### src/rtl/bus_pkg.sv
// Shared types and constants for the output-bus selector family.
// Latency: n/a (declarations only).
// Backpressure: n/a.
//
// Contents:
//   idx_w(n)     - index width for an n-way one-hot select, never below 1
//   sel_class_t  - classification of a one-hot select vector
//   BUS_WIDTH    - default bus word width
//   BUS_N_SRC    - default number of bus sources
package bus_pkg;

  localparam int BUS_WIDTH = 8;
  localparam int BUS_N_SRC = 6;

  typedef enum logic [1:0] {
    SEL_ZERO  = 2'd0,
    SEL_ONE   = 2'd1,
    SEL_MULTI = 2'd2
  } sel_class_t;

  // A 1-bit index is still needed for n <= 2, where clog2 would give 0 or 1.
  function automatic int idx_w(input int n);
    int w;
    w = $clog2(n);
    return (w < 1) ? 1 : w;
  endfunction

endpackage

### src/rtl/onehot_classify.sv
// Classifies a select vector as zero / one-hot / multi-hot and encodes its index.
// Latency: purely combinational.
// Backpressure: none.
//
// Ports:
//   sel       in  N_SRC  select vector, bit i selects source i
//   sel_class out        SEL_ZERO, SEL_ONE or SEL_MULTI
//   sel_idx   out IDX_W  encoded index; meaningful only when sel_class is SEL_ONE
module onehot_classify
  import bus_pkg::*;
#(
  parameter  int N_SRC = BUS_N_SRC,
  localparam int IDX_W = idx_w(N_SRC)
) (
  input  logic [N_SRC-1:0] sel,
  output sel_class_t       sel_class,
  output logic [IDX_W-1:0] sel_idx
);

  logic any_set;
  logic multi_set;

  // Two running flags are enough: 'multi' trips as soon as a set bit is
  // seen after another one, so no full popcount is needed.
  always_comb begin
    any_set   = 1'b0;
    multi_set = 1'b0;
    for (int i = 0; i < N_SRC; i++) begin
      multi_set = multi_set | (any_set & sel[i]);
      any_set   = any_set | sel[i];
    end
  end

  // OR of the indices of all set bits. Exact for a one-hot input; garbage
  // otherwise, which callers must ignore outside SEL_ONE.
  always_comb begin
    sel_idx = '0;
    for (int i = 0; i < N_SRC; i++) begin
      if (sel[i]) begin
        sel_idx = sel_idx | IDX_W'(i);
      end
    end
  end

  always_comb begin
    sel_class = SEL_ZERO;
    if (multi_set) begin
      sel_class = SEL_MULTI;
    end else if (any_set) begin
      sel_class = SEL_ONE;
    end
  end

endmodule

### src/rtl/bus_sel_reg.sv
// Registered one-hot bus selector with multi-hot conflict detection.
// Latency: 1 cycle from select/data to bus_out and status outputs.
// Backpressure: none; accepts a new select every cycle.
//
// Ports:
//   clk, rst_n       clock and asynchronous active-low reset
//   src_sel          one-hot source select (N_SRC bits)
//   src_data         flattened source words, source i at [i*WIDTH +: WIDTH]
//   err_clear        synchronous clear of conflict_sticky / conflict_cnt
//   bus_out          registered bus word
//   bus_valid        bus_out came from exactly one source last cycle
//   bus_src          index of the last legal driver
//   conflict         pulse: last cycle's select was multi-hot
//   conflict_sticky  a conflict has occurred since reset / last clear
//   conflict_cnt     saturating conflict count
module bus_sel_reg
  import bus_pkg::*;
#(
  parameter  int WIDTH     = BUS_WIDTH,
  parameter  int N_SRC     = BUS_N_SRC,
  parameter  bit HOLD_IDLE = 1'b0,
  parameter  int CNT_W     = 4,
  localparam int IDX_W     = idx_w(N_SRC)
) (
  input  logic                   clk,
  input  logic                   rst_n,
  input  logic [N_SRC-1:0]       src_sel,
  input  logic [N_SRC*WIDTH-1:0] src_data,
  input  logic                   err_clear,
  output logic [WIDTH-1:0]       bus_out,
  output logic                   bus_valid,
  output logic [IDX_W-1:0]       bus_src,
  output logic                   conflict,
  output logic                   conflict_sticky,
  output logic [CNT_W-1:0]       conflict_cnt
);

  localparam logic [CNT_W-1:0] CNT_MAX = {CNT_W{1'b1}};

  sel_class_t       sel_class;
  logic [IDX_W-1:0] sel_idx;
  logic [WIDTH-1:0] sel_word;
  logic [CNT_W-1:0] cnt_nxt;
  logic             sticky_nxt;

  onehot_classify #(
    .N_SRC(N_SRC)
  ) u_classify (
    .sel      (src_sel),
    .sel_class(sel_class),
    .sel_idx  (sel_idx)
  );

  // AND-OR slice mux driven straight from the select bits. Only used for
  // SEL_ONE, so the multi-hot OR of several words never reaches the bus.
  always_comb begin
    sel_word = '0;
    for (int i = 0; i < N_SRC; i++) begin
      sel_word = sel_word | (src_data[i*WIDTH +: WIDTH] & {WIDTH{src_sel[i]}});
    end
  end

  // Conflict status: a new conflict in the same cycle as err_clear wins and
  // restarts the count at one rather than being lost.
  always_comb begin
    cnt_nxt    = conflict_cnt;
    sticky_nxt = conflict_sticky;
    if (sel_class == SEL_MULTI) begin
      sticky_nxt = 1'b1;
      if (err_clear) begin
        cnt_nxt = CNT_W'(1);
      end else if (conflict_cnt != CNT_MAX) begin
        cnt_nxt = conflict_cnt + CNT_W'(1);
      end
    end else if (err_clear) begin
      sticky_nxt = 1'b0;
      cnt_nxt    = '0;
    end
  end

  always_ff @(posedge clk or negedge rst_n) begin
    if (!rst_n) begin
      bus_out   <= '0;
      bus_valid <= 1'b0;
      bus_src   <= '0;
      conflict  <= 1'b0;
    end else begin
      unique case (sel_class)
        SEL_ONE: begin
          bus_out   <= sel_word;
          bus_valid <= 1'b1;
          bus_src   <= sel_idx;
          conflict  <= 1'b0;
        end
        SEL_MULTI: begin
          // Multi-hot always blanks the bus, even in hold mode.
          bus_out   <= '0;
          bus_valid <= 1'b0;
          conflict  <= 1'b1;
        end
        default: begin
          if (!HOLD_IDLE) begin
            bus_out <= '0;
          end
          bus_valid <= 1'b0;
          conflict  <= 1'b0;
        end
      endcase
    end
  end

  always_ff @(posedge clk or negedge rst_n) begin
    if (!rst_n) begin
      conflict_sticky <= 1'b0;
      conflict_cnt    <= '0;
    end else begin
      conflict_sticky <= sticky_nxt;
      conflict_cnt    <= cnt_nxt;
    end
  end

endmodule

### config.mk
export PLATFORM = asap7
export DESIGN_NAME = bus_sel_reg
export DESIGN_NICKNAME = d
export VERILOG_FILES = /design/src/rtl/bus_pkg.sv /design/src/rtl/onehot_classify.sv /design/src/rtl/bus_sel_reg.sv
export SDC_FILE = /design/constraint.sdc
export NUM_CORES = 1
export LEC_CHECK = 0
export ABC_AREA = 1
export BUFFER_PORTS_ARGS = -buffer_cell BUFx2_ASAP7_75t_R
export CORE_MARGIN = 1.5
export CORE_UTILIZATION = 30
export CORNER = TC
export CTS_CLUSTER_SIZE = 24
export DETAILED_ROUTE_END_ITERATION = 6
export GPL_TIMING_DRIVEN = 0
export PLACE_DENSITY = 0.66
export SLEW_MARGIN = 20
export SYNTH_ARGS = -nofsm -noshare
export SYNTH_HDL_FRONTEND = slang
export SYNTH_HIERARCHICAL = 1
export SYNTH_MINIMUM_KEEP_SIZE = 0
export SYNTH_SLANG_ARGS = --single-unit
### constraint.sdc
# times in ps, capacitances in fF
create_clock -name clk -period 270 [get_ports clk]
set_input_delay 27 -clock clk [delete_from_list [all_inputs] [get_ports clk]]
set_output_delay 27 -clock clk [all_outputs]
set_load 5 [all_outputs]
After elaboration in Yosys (flattened, before gate mapping). Cells that the tools add are included.

Bits in registers: 18. Input bits: 57. Output and inout port bits: 18. Logic and storage cells: 54.

$add $sub $neg: 1. Equality and inequality tests: 3. Multiplexer cells: 16. Bitwise operators: 25. Reductions and logical operators: 3.

Operator list (number): bitwise AND 8 bit (6); bitwise OR 8 bit (5); 2-to-1 mux 4 bit (4); bitwise OR 1 bit (9); 2-to-1 mux 8 bit (1); 2-to-1 mux 1 bit (6); 2-to-1 mux 2 bit (3); 2-to-1 mux 3 bit (2); bitwise AND 1 bit (5); adder 4 x 1 -> 4 bit (second input constant) (1); != test 4 bit (second input constant) (1); nonzero test 2 bit (2); == test 2 x 1 -> 1 bit (second input constant) (1); == test 2 bit (second input constant) (1); AND reduction 2 bit (1).

Longest topological paths before layout. Gate-level depths: netlist of the first run.

Depth in word-level cells: 10. Gate-level depth with buffers: 8. Depth with buffers taken out: 8.

Hierarchy. The synthesis of the first run kept the hierarchy.

Modules (own cells, without submodules): bus_sel_reg (times used 1, cells each 119, area each 16.650 µm², seq. area each 6.823 µm²); onehot_classify (times used 1, cells each 16, area each 2.056 µm², seq. area each 0.000 µm²).

Worst setup path before layout of the first run. OpenSTA, ideal clock, no wires.

Path type: input to register. Start: in src_sel[4]. End: reg bus_out[0]. Setup time: 24.5 ps. Arrival: 175.2 ps. Required time: 245.5 ps. Slack: 70.3 ps. Cell stages on the path: 7. Buffers on the path: 2. Path through: OR2x6 -> BUFx12f -> AO21x1 -> BUFx2 -> NOR2x2 -> INVx5 -> AOI21x1.

Cells in the longest elaborated chain, start to end: 6. Elaborated cells between the ends (all ways): 13. Classes of those cells: eq/ne (1); mux (3); bitwise (9).

RTL lines: from (decl) (line bus_sel_reg.sv:27) `input logic [N_SRC-1:0] src_sel,`; bitwise AND 1 bit / bitwise OR 1 bit (equally long branches) (line onehot_classify.sv:29, onehot_classify.sv:30); bitwise OR 1 bit / bitwise AND 1 bit (equally long branches) (line onehot_classify.sv:29) `multi_set = multi_set | (any_set & sel[i]);`; bitwise OR 1 bit (*) (line onehot_classify.sv:29); via u_classify.multi_set (line onehot_classify.sv:21) `logic multi_set;`; 2-to-1 mux 2 bit (*) (line onehot_classify.sv:47) `if (multi_set) begin`; via sel_class[1] (line bus_sel_reg.sv:40) `sel_class_t sel_class;`; == test 2 x 1 -> 1 bit (*) (line bus_sel_reg.sv:88) `unique case (sel_class)`; 2-to-1 mux 8 bit (*) (line bus_sel_reg.sv:88); to (signal assigned) (line bus_sel_reg.sv:90) `bus_out <= sel_word;`; to (decl) (line bus_sel_reg.sv:30) `output logic [WIDTH-1:0] bus_out,`.

Mark *: on every way through the listed nets, which the timed path passes. The rest lies on a longest branch. A chain may end at the register's enable or synchronous reset.

Worst setup path in the final report of the first run.
Start: reg conflict_cnt[2]. End: out conflict_cnt[2].

RTL lines: from (decl) (line bus_sel_reg.sv:35) `output logic [CNT_W-1:0] conflict_cnt`; from (signal assigned) (line bus_sel_reg.sv:118) `conflict_cnt <= cnt_nxt;`.

No word-level cell between the ends.

==> results of run 1 <==
[cell families (layout without fill, tap and decap cells)]
logic type / after synthesis / in the layout / share of synthesized area (%)
buffers and inverters: 34 / 117 / 11.1
AO/OA/AOI/OAI: 45 / 45 / 30.9
other: 1 / 18 / 0.234
AND/OR/NAND/NOR: 36 / 36 / 20.4
flip-flops: 18 / 18 / 36.5
XOR/XNOR: 1 / 1 / 0.857
[metal layers]
layer  global-route usage, %  vias to the layer above
M1                         -                      626
M2                      8.79                      743
M3                      7.54                      112
M4                      3.03                       42
M5                      3.74                        0
M6                         0                        0
M7                         0                        -
[worst register-to-register path: stages (launching register included)]
cell	delay, ps
DFFASRHQNx1	58
BUFx2	33
XOR2x2	41
NAND2x1	11
OAI21x1	10
[worst min-delay path by stage]
| stage | startpoint | endpoint | slack, ps | cells after the start |
|---|---|---|---|---|
| 6_report | rst_n | bus_out[5] | 1 | 2 |
| 5_1_grt | src_data[14] | bus_out[6] | 0.1 | 3 |
| 4_1_cts | src_data[34] | bus_out[2] | 0.05 | 3 |
| 3_5_place_dp | rst_n | bus_out[5] | 39 | 1 |
| 3_3_place_gp | rst_n | bus_out[5] | 39 | 1 |
| 2_1_floorplan | rst_n | bus_out[0] | 6 | 0 |
[cell usage after synthesis]
| master | instances | area share [%] |
|---|---|---|
| OR3x1 | 1 | 0.47 |
| TIEHIx1 | 1 | 0.23 |
| AOI21x1 | 10 | 6.2 |
| INVx5 | 1 | 0.55 |
| NAND2x2 | 1 | 0.78 |
| INVx2 | 1 | 0.31 |
| DFFASRHQNx1 | 18 | 36 |
| OAI21x1 | 4 | 2.5 |
| NOR3x1 | 2 | 1.7 |
| OR2x6 | 1 | 0.94 |
| BUFx3 | 3 | 1.4 |
| AOI211x1 | 1 | 0.94 |
| NAND2x1 | 12 | 5.6 |
| AO21x1 | 7 | 3.3 |
| XOR2x2 | 1 | 0.86 |
| NAND3x1 | 2 | 1.7 |
| AND2x2 | 7 | 3.3 |
| INVx1 | 22 | 5.1 |
| NOR2x1 | 6 | 2.8 |
| AOI22x1 | 23 | 18 |
| NOR2x2 | 4 | 3.1 |
| BUFx12f | 1 | 1.4 |
| BUFx2 | 6 | 2.3 |
[report_power, final]
part | switching (W) | total, W | leakage [nW] | internal [W]
combinational | 0.0000550 | 0.0000978 | 15.7 | 0.0000428
clock | 0.0000220 | 0.0000336 | 0.205 | 0.0000116
sequential | 0.00000476 | 0.0000693 | 2.88 | 0.0000646
total | 0.0000817 | 0.000201 | 18.8 | 0.000119
[per-stage QoR]
step                      total power, W  instance area (sq um)
after CTS                       0.000201                   26.8
final                           0.000201                   27.1
after global routing            0.000209                   27.1
after detailed placement        0.000168                   26.5
after global placement          0.000168                   26.5
after floorplan                 0.000136                   19.4
[repair_timing]
action,CTS,global route
hold endpoints to repair,19,4
endpoints found under the setup margin,0,0
hold buffers,2,4
[area by class of cell]
class,instances,area share [%]
Buffer,10,3.55
Clock buffer,3,0.806
Inverter,24,4.14
Multi-Input combinational cell,82,35.9
Sequential cell,18,25.1
Tap cell,56,6.02
Tie cell,18,2.90
Timing Repair Buffer,80,21.5
[sequential cells by signal (all words and copies together) (netlist names)]
| name | flops |
|---|---|
| bus_out | 8 |
| bus_src | 3 |
| bus_valid | 1 |
| conflict | 1 |
| conflict_cnt | 4 |
| conflict_sticky | 1 |
==> results.py, run 1 <==
metrics = {
    "routing": {
        "ant_nets": 0,
        "dr_wl_m4_um": 64,
        "dr.pass1.iters": 2,
        "first_iter_violations": 5,
        "m2Wirelength_um": 145,
        "num_vias": 1523,
        "wl_per_cell_um": 1.53,
        "wl_um": 446,
        "routed-wl-m3_um": 186,
        "drc": 0,
        "routed.top_layer": "M5",
        "viasPerCell": 5.23,
    },
    "outcome": {
        "outcome": "finished clean",
    },
    "finish": {
        "fillers": 339,
        "multiInputGateArea_sq_um": 9.75,
        "syn_to_final_growth_pct": 45.1,
        "fin_nets": 294,
        "final_cell_mix": "BUFx2 (89), AOI22x1 (23), INVx1 (22)",
        "antenna_cells": 0,
        "fin_util_pct": 45.5,
        "finalNonFillerCells": 291,
        "drive_gt1_share_pct": 46.4,
        "final_common_cell": "BUFx2",
        "regArea_sq_um": 6.82,
    },
    "worst_setup_path": {
        "end_kind": "output port",
        "worstPathMaxFanout": 4,
        "path_depth": 2,
        "slowest_delay_ps": 82,
        "crit_arrival_ps": 182,
        "critical_path.startpoint_type": "flop",
        "cp-endpoint": "conflict_cnt[2]",
        "r2r_setup_slack_ps": 103,
        "crit_path_top_delay_cell": "DFFASRHQNx1",
        "crit_buf_inv": 2,
        "crit_path_cell_trace": "INVx1 > BUFx2",
        "r2r_end": "conflict_cnt[1]",
        "worst_r2r_path_depth": 4,
        "cp-startpoint": "conflict_cnt[2]",
        "criticalPathCategory": "reg -> out",
        "worstPathRequired_ps": 243,
        "critPathTopFamily": "flip-flops",
        "r2r-start": "conflict_cnt[1]",
    },
    "placement": {
        "place.gp.congestion": 0.549,
        "hpwl_um": 399,
        "io_buffer_count": 74,
        "place_ws_ps": 25.5,
        "dp.cells": 282,
    },
    "sta": {
        "finalHoldViolCount": 0,
        "period_needed_ps": 209,
        "hold_slack_ps": 0.981,
        "drv_slew": 0,
        "finalSetupViolations": 0,
        "setup_ws_ps": 61.4,
        "rsz0062_at_grt": "no",
        "max_clock_freq_mhz": 4790,
        "finClkSkew_ps": 0.157,
        "relSlewSlack_pct": 75.8,
        "tns_ps": 0,
        "tightest_slew_ps": 77.5,
        "min_period_over_period_pct": 77.3,
    },
    "clock_network": {
        "htreeDepth": 1,
        "clkLatencyLatePin_ps": 44,
        "cts_max_path_buffers": 2,
        "numCtsBuffers": 3,
        "cts_root_buffer": "BUFx2",
        "cts_tree": "built",
        "cts_resized": 0,
        "clock-sinks": 18,
        "path_clk_slew_ps": 29,
        "post-cts-setup-buffer-count": 0,
    },
    "floorplanning": {
        "io_pins": 75,
        "std_cell_rows": 28,
        "die-area_sq_um": 119,
        "core-area_sq_um": 59.6,
        "start_util_pct": 31.4,
        "fp.dieH_um": 10.9,
        "die_w_um": 10.9,
    },
    "grt": {
        "grt_max_degree": 19,
        "grt_pass1_wl_um": 706,
        "overflow": 0,
        "first_global_vias": 1517,
        "grtUsageTotal_pct": 4.62,
    },
    "logic_synthesis": {
        "yosysSeqAreaShare_pct": 36.5,
        "synth_area_per_cell_sq_um": 0.139,
        "synth-seq-cells": 18,
        "synth_warnings": 33,
        "ys_types": 23,
        "synthCells": 135,
        "syn_area_sq_um": 18.7,
    },
    "job": {
        "cap_violations": 0,
    },
    "worst_hold_path": {
        "hp-class": "in -> async",
    },
    "power_and_ir_drop": {
        "p_leak_nw": 18.8,
        "ir_drop_uv": 1550,
        "powerDensity_nw_per_um2": 7400,
    },
}
Note: power is estimated with default switching activity, not from simulation.
==> inputs of run 2 (changes only) <==
--- a/config.mk
+++ b/config.mk
@@ -13,7 +13,7 @@
 export CTS_CLUSTER_SIZE = 24
 export DETAILED_ROUTE_END_ITERATION = 6
 export GPL_TIMING_DRIVEN = 0
-export PLACE_DENSITY = 0.66
+export PLACE_DENSITY = 0.68
 export SLEW_MARGIN = 20
 export SYNTH_ARGS = -nofsm -noshare
 export SYNTH_HDL_FRONTEND = slang
==> constraint.sdc (replaced) <==
# times in ps, capacitances in fF
create_clock -name clk -period 180 [get_ports clk]
set_input_delay 18 -clock clk [delete_from_list [all_inputs] [get_ports clk]]
set_output_delay 18 -clock clk [all_outputs]
set_load 5 [all_outputs]
==> run 2 against run 1 <==
  * Sequential power rose by 52%
  * Utilization rose by 2.4 points
  * Final cell count rose by 5.2%
  * Cell area rose by 5.2%
  * Die area did not move
  * Register-to-register slack got worse by 96 ps
  * Sequential cell count did not move
  * Setup slack got worse by 54 ps
  * Total power rose by 56%
  * Via count rose by 2.7%
  * Non-clock buffer count rose by 15
==> results.py, run 2 (synthesized netlist as in run 1, its figures left out) <==
metrics = {
    "outcome": {
        "outcome": "finished clean",
    },
    "finish": {
        "final_cell_mix": "BUFx2 (96), AOI22x1 (23), INVx1 (20)",
        "multiInputGateArea_sq_um": 9.75,
        "fin_nets": 309,
        "fillers": 327,
        "finalNonFillerCells": 306,
        "syn_to_final_growth_pct": 52.6,
        "fin_util_pct": 47.9,
        "top_regs": "bus_out (8), conflict_cnt (4), bus_src (3)",
        "antenna_cells": 0,
        "final_common_cell": "BUFx2",
        "final_area_sq_um": 28.5,
        "top_register": "bus_out",
        "regArea_sq_um": 6.82,
        "largest_register_ffs": 8,
        "drive_gt1_share_pct": 50.4,
    },
    "sta": {
        "finalHoldViolCount": 0,
        "drv_slew": 0,
        "max_clock_freq_mhz": 5780,
        "period_needed_ps": 173,
        "finalSetupViolations": 0,
        "min_period_over_period_pct": 96.1,
        "rsz0062_at_grt": "no",
        "finClkSkew_ps": 0.222,
        "setup_ws_ps": 7.03,
        "relSlewSlack_pct": 75.4,
        "tightest_slew_ps": 78.8,
        "hold_slack_ps": 6.60,
    },
    "floorplanning": {
        "io_pins": 75,
        "std_cell_rows": 28,
        "die-area_sq_um": 119,
        "die_w_um": 10.9,
        "fp.dieH_um": 10.9,
        "core-area_sq_um": 59.6,
        "start_util_pct": 31.4,
    },
    "routing": {
        "num_vias": 1564,
        "dr_wl_m4_um": 34,
        "dr.pass1.iters": 2,
        "routed-wl-m3_um": 193,
        "first_iter_violations": 11,
        "m2Wirelength_um": 160,
        "wl_um": 447,
        "wl_per_cell_um": 1.46,
        "ant_nets": 0,
        "viasPerCell": 5.11,
        "drc": 0,
    },
    "worst_setup_path": {
        "end_kind": "flop",
        "crit_path_top_delay_cell": "DFFASRHQNx1",
        "slowest_delay_ps": 72,
        "crit_arrival_ps": 202,
        "critical_path.startpoint_type": "flop",
        "worstPathRequired_ps": 209,
        "crit_path_cell_trace": "BUFx4f > XOR2x2 > NAND2x1 > OAI21x1",
        "critPathTopFamily": "flip-flops",
        "criticalPathCategory": "reg -> reg",
        "r2r_setup_slack_ps": 7,
        "worstPathMaxFanout": 5,
        "crit_buf_inv": 1,
    },
    "placement": {
        "postPlaceCellArea_sq_um": 26.5,
        "io_buffer_count": 74,
        "place.gp.congestion": 0.508,
        "dp.cells": 282,
        "place_ws_ps": -56.6,
        "hpwl_um": 398,
    },
    "power_and_ir_drop": {
        "powerDensity_nw_per_um2": 11000,
        "ir_drop_uv": 2170,
        "p_leak_nw": 20.8,
    },
    "clock_network": {
        "clkLatencyLatePin_ps": 43,
        "cts_tree": "built",
        "htreeDepth": 1,
        "cts_root_buffer": "BUFx2",
        "cts_max_path_buffers": 2,
        "numCtsBuffers": 3,
        "path_clk_slew_ps": 28,
        "clock-sinks": 18,
    },
    "grt": {
        "grt_pass1_wl_um": 727,
        "first_global_vias": 1680,
        "grtUsageTotal_pct": 4.64,
        "overflow": 0,
        "grt_max_degree": 19,
    },
    "job": {
        "cap_violations": 0,
    },
    "worst_hold_path": {
        "hp-class": "in -> reg",
    },
}
==> run 2: tightest hold or removal path, delay by kind of cell <==
kind	cells	cell delay, ps
buffers and inverters	2	30
AOI/OAI and AO/OA	1	20
==> run 2: cell type report <==
class / instances / area share (%)
buffer: 8 / 2.86
clock buffer: 3 / 0.766
timing repair buffer: 97 / 25.8
sequential: 18 / 23.9
inverter: 24 / 4.03
tap: 56 / 5.72
tie: 18 / 2.76
multi-input combinational: 82 / 34.2
==> run 2: metal layers <==
metal  up-vias  track usage (%)  share of wire [%]
M6           0                0                  0
M4          50             1.23                7.6
M5           0             4.29                 13
M1         656                -                  -
M2         769             8.90                 36
M3          89             8.50                 43
M7           -                0                  0
==> run 2: through the flow <==
stage	total power [W]	setup TNS [ps]
final	0.000314	0
after global routing	0.000326	0
after CTS	0.000322	0
after detailed placement	0.000253	-731
after global placement	0.000252	-686
after floorplan	0.000204	-97.4
==> run 2: path summary, 6_finish.rpt <==
| kind | cells past startpoint | from | endpoint |
|---|---|---|---|
| max | 4 | conflict_cnt[0] | conflict_cnt[1] |
| min | 3 | err_clear | conflict_sticky |
| max reg2reg | 4 | conflict_cnt[0] | conflict_cnt[1] |
| min reg2reg | 2 | conflict_sticky | conflict_sticky |
| max in group asynchronous | 3 | rst_n | bus_src[2] |
| min in group asynchronous | 3 | rst_n | bus_out[3] |
==> run 2: what timing repair did <==
| item | CTS | global route |
|---|---|---|
| pin swaps | 2 | 4 |
| endpoints found under the setup margin | 10 | 8 |
| cloned | 0 | 0 |
| resized for setup | 7 | 2 |
| endpoints found under the hold margin | 26 | 0 |
| hold buffers | 18 | 0 |
| setup buffers | 5 | 0 |
==> run 2: report_power, final <==
part	total (W)	switching [W]	internal [W]
registers	0.000105	0.00000816	0.0000969
clock network	0.0000492	0.0000318	0.0000174
logic	0.000160	0.0000846	0.0000750
==> inputs of run 3 (changes only) <==
--- a/config.mk
+++ b/config.mk
@@ -13,7 +13,6 @@
 export CTS_CLUSTER_SIZE = 24
 export DETAILED_ROUTE_END_ITERATION = 6
 export GPL_TIMING_DRIVEN = 0
-export PLACE_DENSITY = 0.68
 export SLEW_MARGIN = 20
 export SYNTH_ARGS = -nofsm -noshare
 export SYNTH_HDL_FRONTEND = slang
==> run 3 against run 2 <==
  * Sequential share of layout area fell by 0.36 points
  * Wire length up 4.0%
  * Total power increased by 10%
  * Count of clock-buffer cells in the layout up 1
  * Setup slack lost 0.75 ps
  * Utilization grew 0.73 points
  * Clock skew up 0.15 ps
  * Fmax is 0.43% lower
==> results.py, run 3 (synthesized netlist as in run 1, its figures left out) <==
metrics = {
    "floorplanning": {
        "fp.dieH_um": 10.9,
        "io_pins": 75,
        "core-area_sq_um": 59.6,
        "die_w_um": 10.9,
        "die-area_sq_um": 119,
        "start_util_pct": 31.4,
        "std_cell_rows": 28,
    },
    "placement": {
        "dp.cells": 282,
        "place.gp.congestion": 0.522,
        "hpwl_um": 406,
        "io_buffer_count": 74,
    },
    "routing": {
        "ant_nets": 0,
        "dr.pass1.iters": 3,
        "drc": 0,
        "first_iter_violations": 5,
        "wl_um": 465,
        "viasPerCell": 5.09,
        "wl_per_cell_um": 1.50,
        "num_vias": 1578,
    },
    "sta": {
        "relSlewSlack_pct": 77.1,
        "rsz0062_at_grt": "no",
        "max_clock_freq_mhz": 5760,
        "drv_slew": 0,
        "tightest_slew_ps": 73.2,
        "min_period_over_period_pct": 96.5,
        "finClkSkew_ps": 0.369,
        "period_needed_ps": 174,
        "finalHoldViolCount": 0,
        "finalSetupViolations": 0,
        "hold_slack_ps": 6.00,
    },
    "finish": {
        "fillers": 353,
        "final_common_cell": "BUFx2",
        "regArea_sq_um": 6.82,
        "fin_util_pct": 48.6,
        "top_regs": "bus_out (8), conflict_cnt (4), bus_src (3)",
        "final_cell_mix": "BUFx2 (96), AOI22x1 (23), INVx1 (20)",
        "fin_nets": 312,
        "top_register": "bus_out",
        "largest_register_ffs": 8,
        "syn_to_final_growth_pct": 55.0,
        "finalNonFillerCells": 310,
        "antenna_cells": 0,
        "multiInputGateArea_sq_um": 9.75,
        "drive_gt1_share_pct": 51.2,
    },
    "grt": {
        "overflow": 0,
        "grt_max_degree": 19,
        "grtUsageTotal_pct": 4.76,
        "first_global_vias": 1612,
        "grt_pass1_wl_um": 744,
    },
    "worst_setup_path": {
        "worstPathMaxFanout": 2,
        "crit_arrival_ps": 156,
        "worstPathRequired_ps": 162,
        "end_kind": "output port",
        "criticalPathCategory": "reg -> out",
        "critical_path.startpoint_type": "flop",
    },
    "clock_network": {
        "clock-sinks": 18,
        "cts_max_path_buffers": 2,
        "cts_tree": "built",
        "cts_root_buffer": "BUFx2",
        "numCtsBuffers": 3,
        "htreeDepth": 1,
        "path_clk_slew_ps": 32,
        "clkLatencyLatePin_ps": 45,
    },
    "job": {
        "cap_violations": 0,
    },
    "power_and_ir_drop": {
        "p_leak_nw": 21.4,
        "ir_drop_uv": 2570,
        "powerDensity_nw_per_um2": 11900,
    },
    "outcome": {
        "outcome": "finished clean",
    },
    "worst_hold_path": {
        "hp-class": "in -> reg",
    },
}
[run 3: cell count changes in the layout (fill, tap and decap cells not counted), sizes merged]
cell and change:
BUF +4
[run 3: cell type report]
class | count | area share [%]
multi-input cells | 82 | 33.7
repair buffers | 100 | 26.3
flip-flops and latches | 18 | 23.5
well taps | 56 | 5.63
inverters | 24 | 3.97
plain buffers | 8 | 2.82
tie cells | 18 | 2.72
clock buffers | 4 | 1.36
[run 3: final timing paths]
check,cells after the start,to,slack [ps],start
setup / recovery,2,bus_src[2],6,bus_src[2]
hold / removal,5,bus_out[7],6,src_data[23]
setup reg to reg,4,conflict_cnt[1],7,conflict_cnt[0]
hold reg to reg,2,conflict_sticky,71,conflict_sticky
max in group asynchronous,3,bus_out[3],151,rst_n
min in group asynchronous,3,conflict_cnt[0],6,rst_n
[run 3: per-layer routing]
metal	global-route usage (%)	up-vias	wire length, um
M1	-	663	-
M7	0	-	0
M6	0	0	0
M3	7.51	101	179
M4	3.99	29	77
M2	9.43	785	177
M5	2.85	0	31
[run 3: critical path: stages (launching register included)]
cell         delay (ps)
DFFASRHQNx1          68
INVx1                13
BUFx2                28
[run 3: power by group]
part	switching, W	internal [W]	leakage, nW
logic	0.0000876	0.0000816	18.1
clock network	0.0000361	0.0000358	0.443
registers	0.00000722	0.0000968	2.88
[run 3: metrics by stage]
stage	instance area [sq um]	TNS [ps]	total power, W	worst slack [ps]
2_1_floorplan	19.5	-97.4	0.000204	-10.2
3_3_place_gp	26.5	-709	0.000252	-53.7
3_5_place_dp	26.5	-735	0.000253	-55.3
4_1_cts	28.8	0	0.000342	0.325
5_1_grt	29.0	0	0.000358	0.472
6_report	29.0	0	0.000345	6.27
[run 3: what timing repair did]
action / 4_1_cts / 5_1_grt
setup buffers: 4 / 4
pin swaps: 1 / 4
endpoints found under the setup margin: 5 / 17
hold buffers: 18 / 0
resized for setup: 8 / 2
hold endpoints to repair: 26 / 0
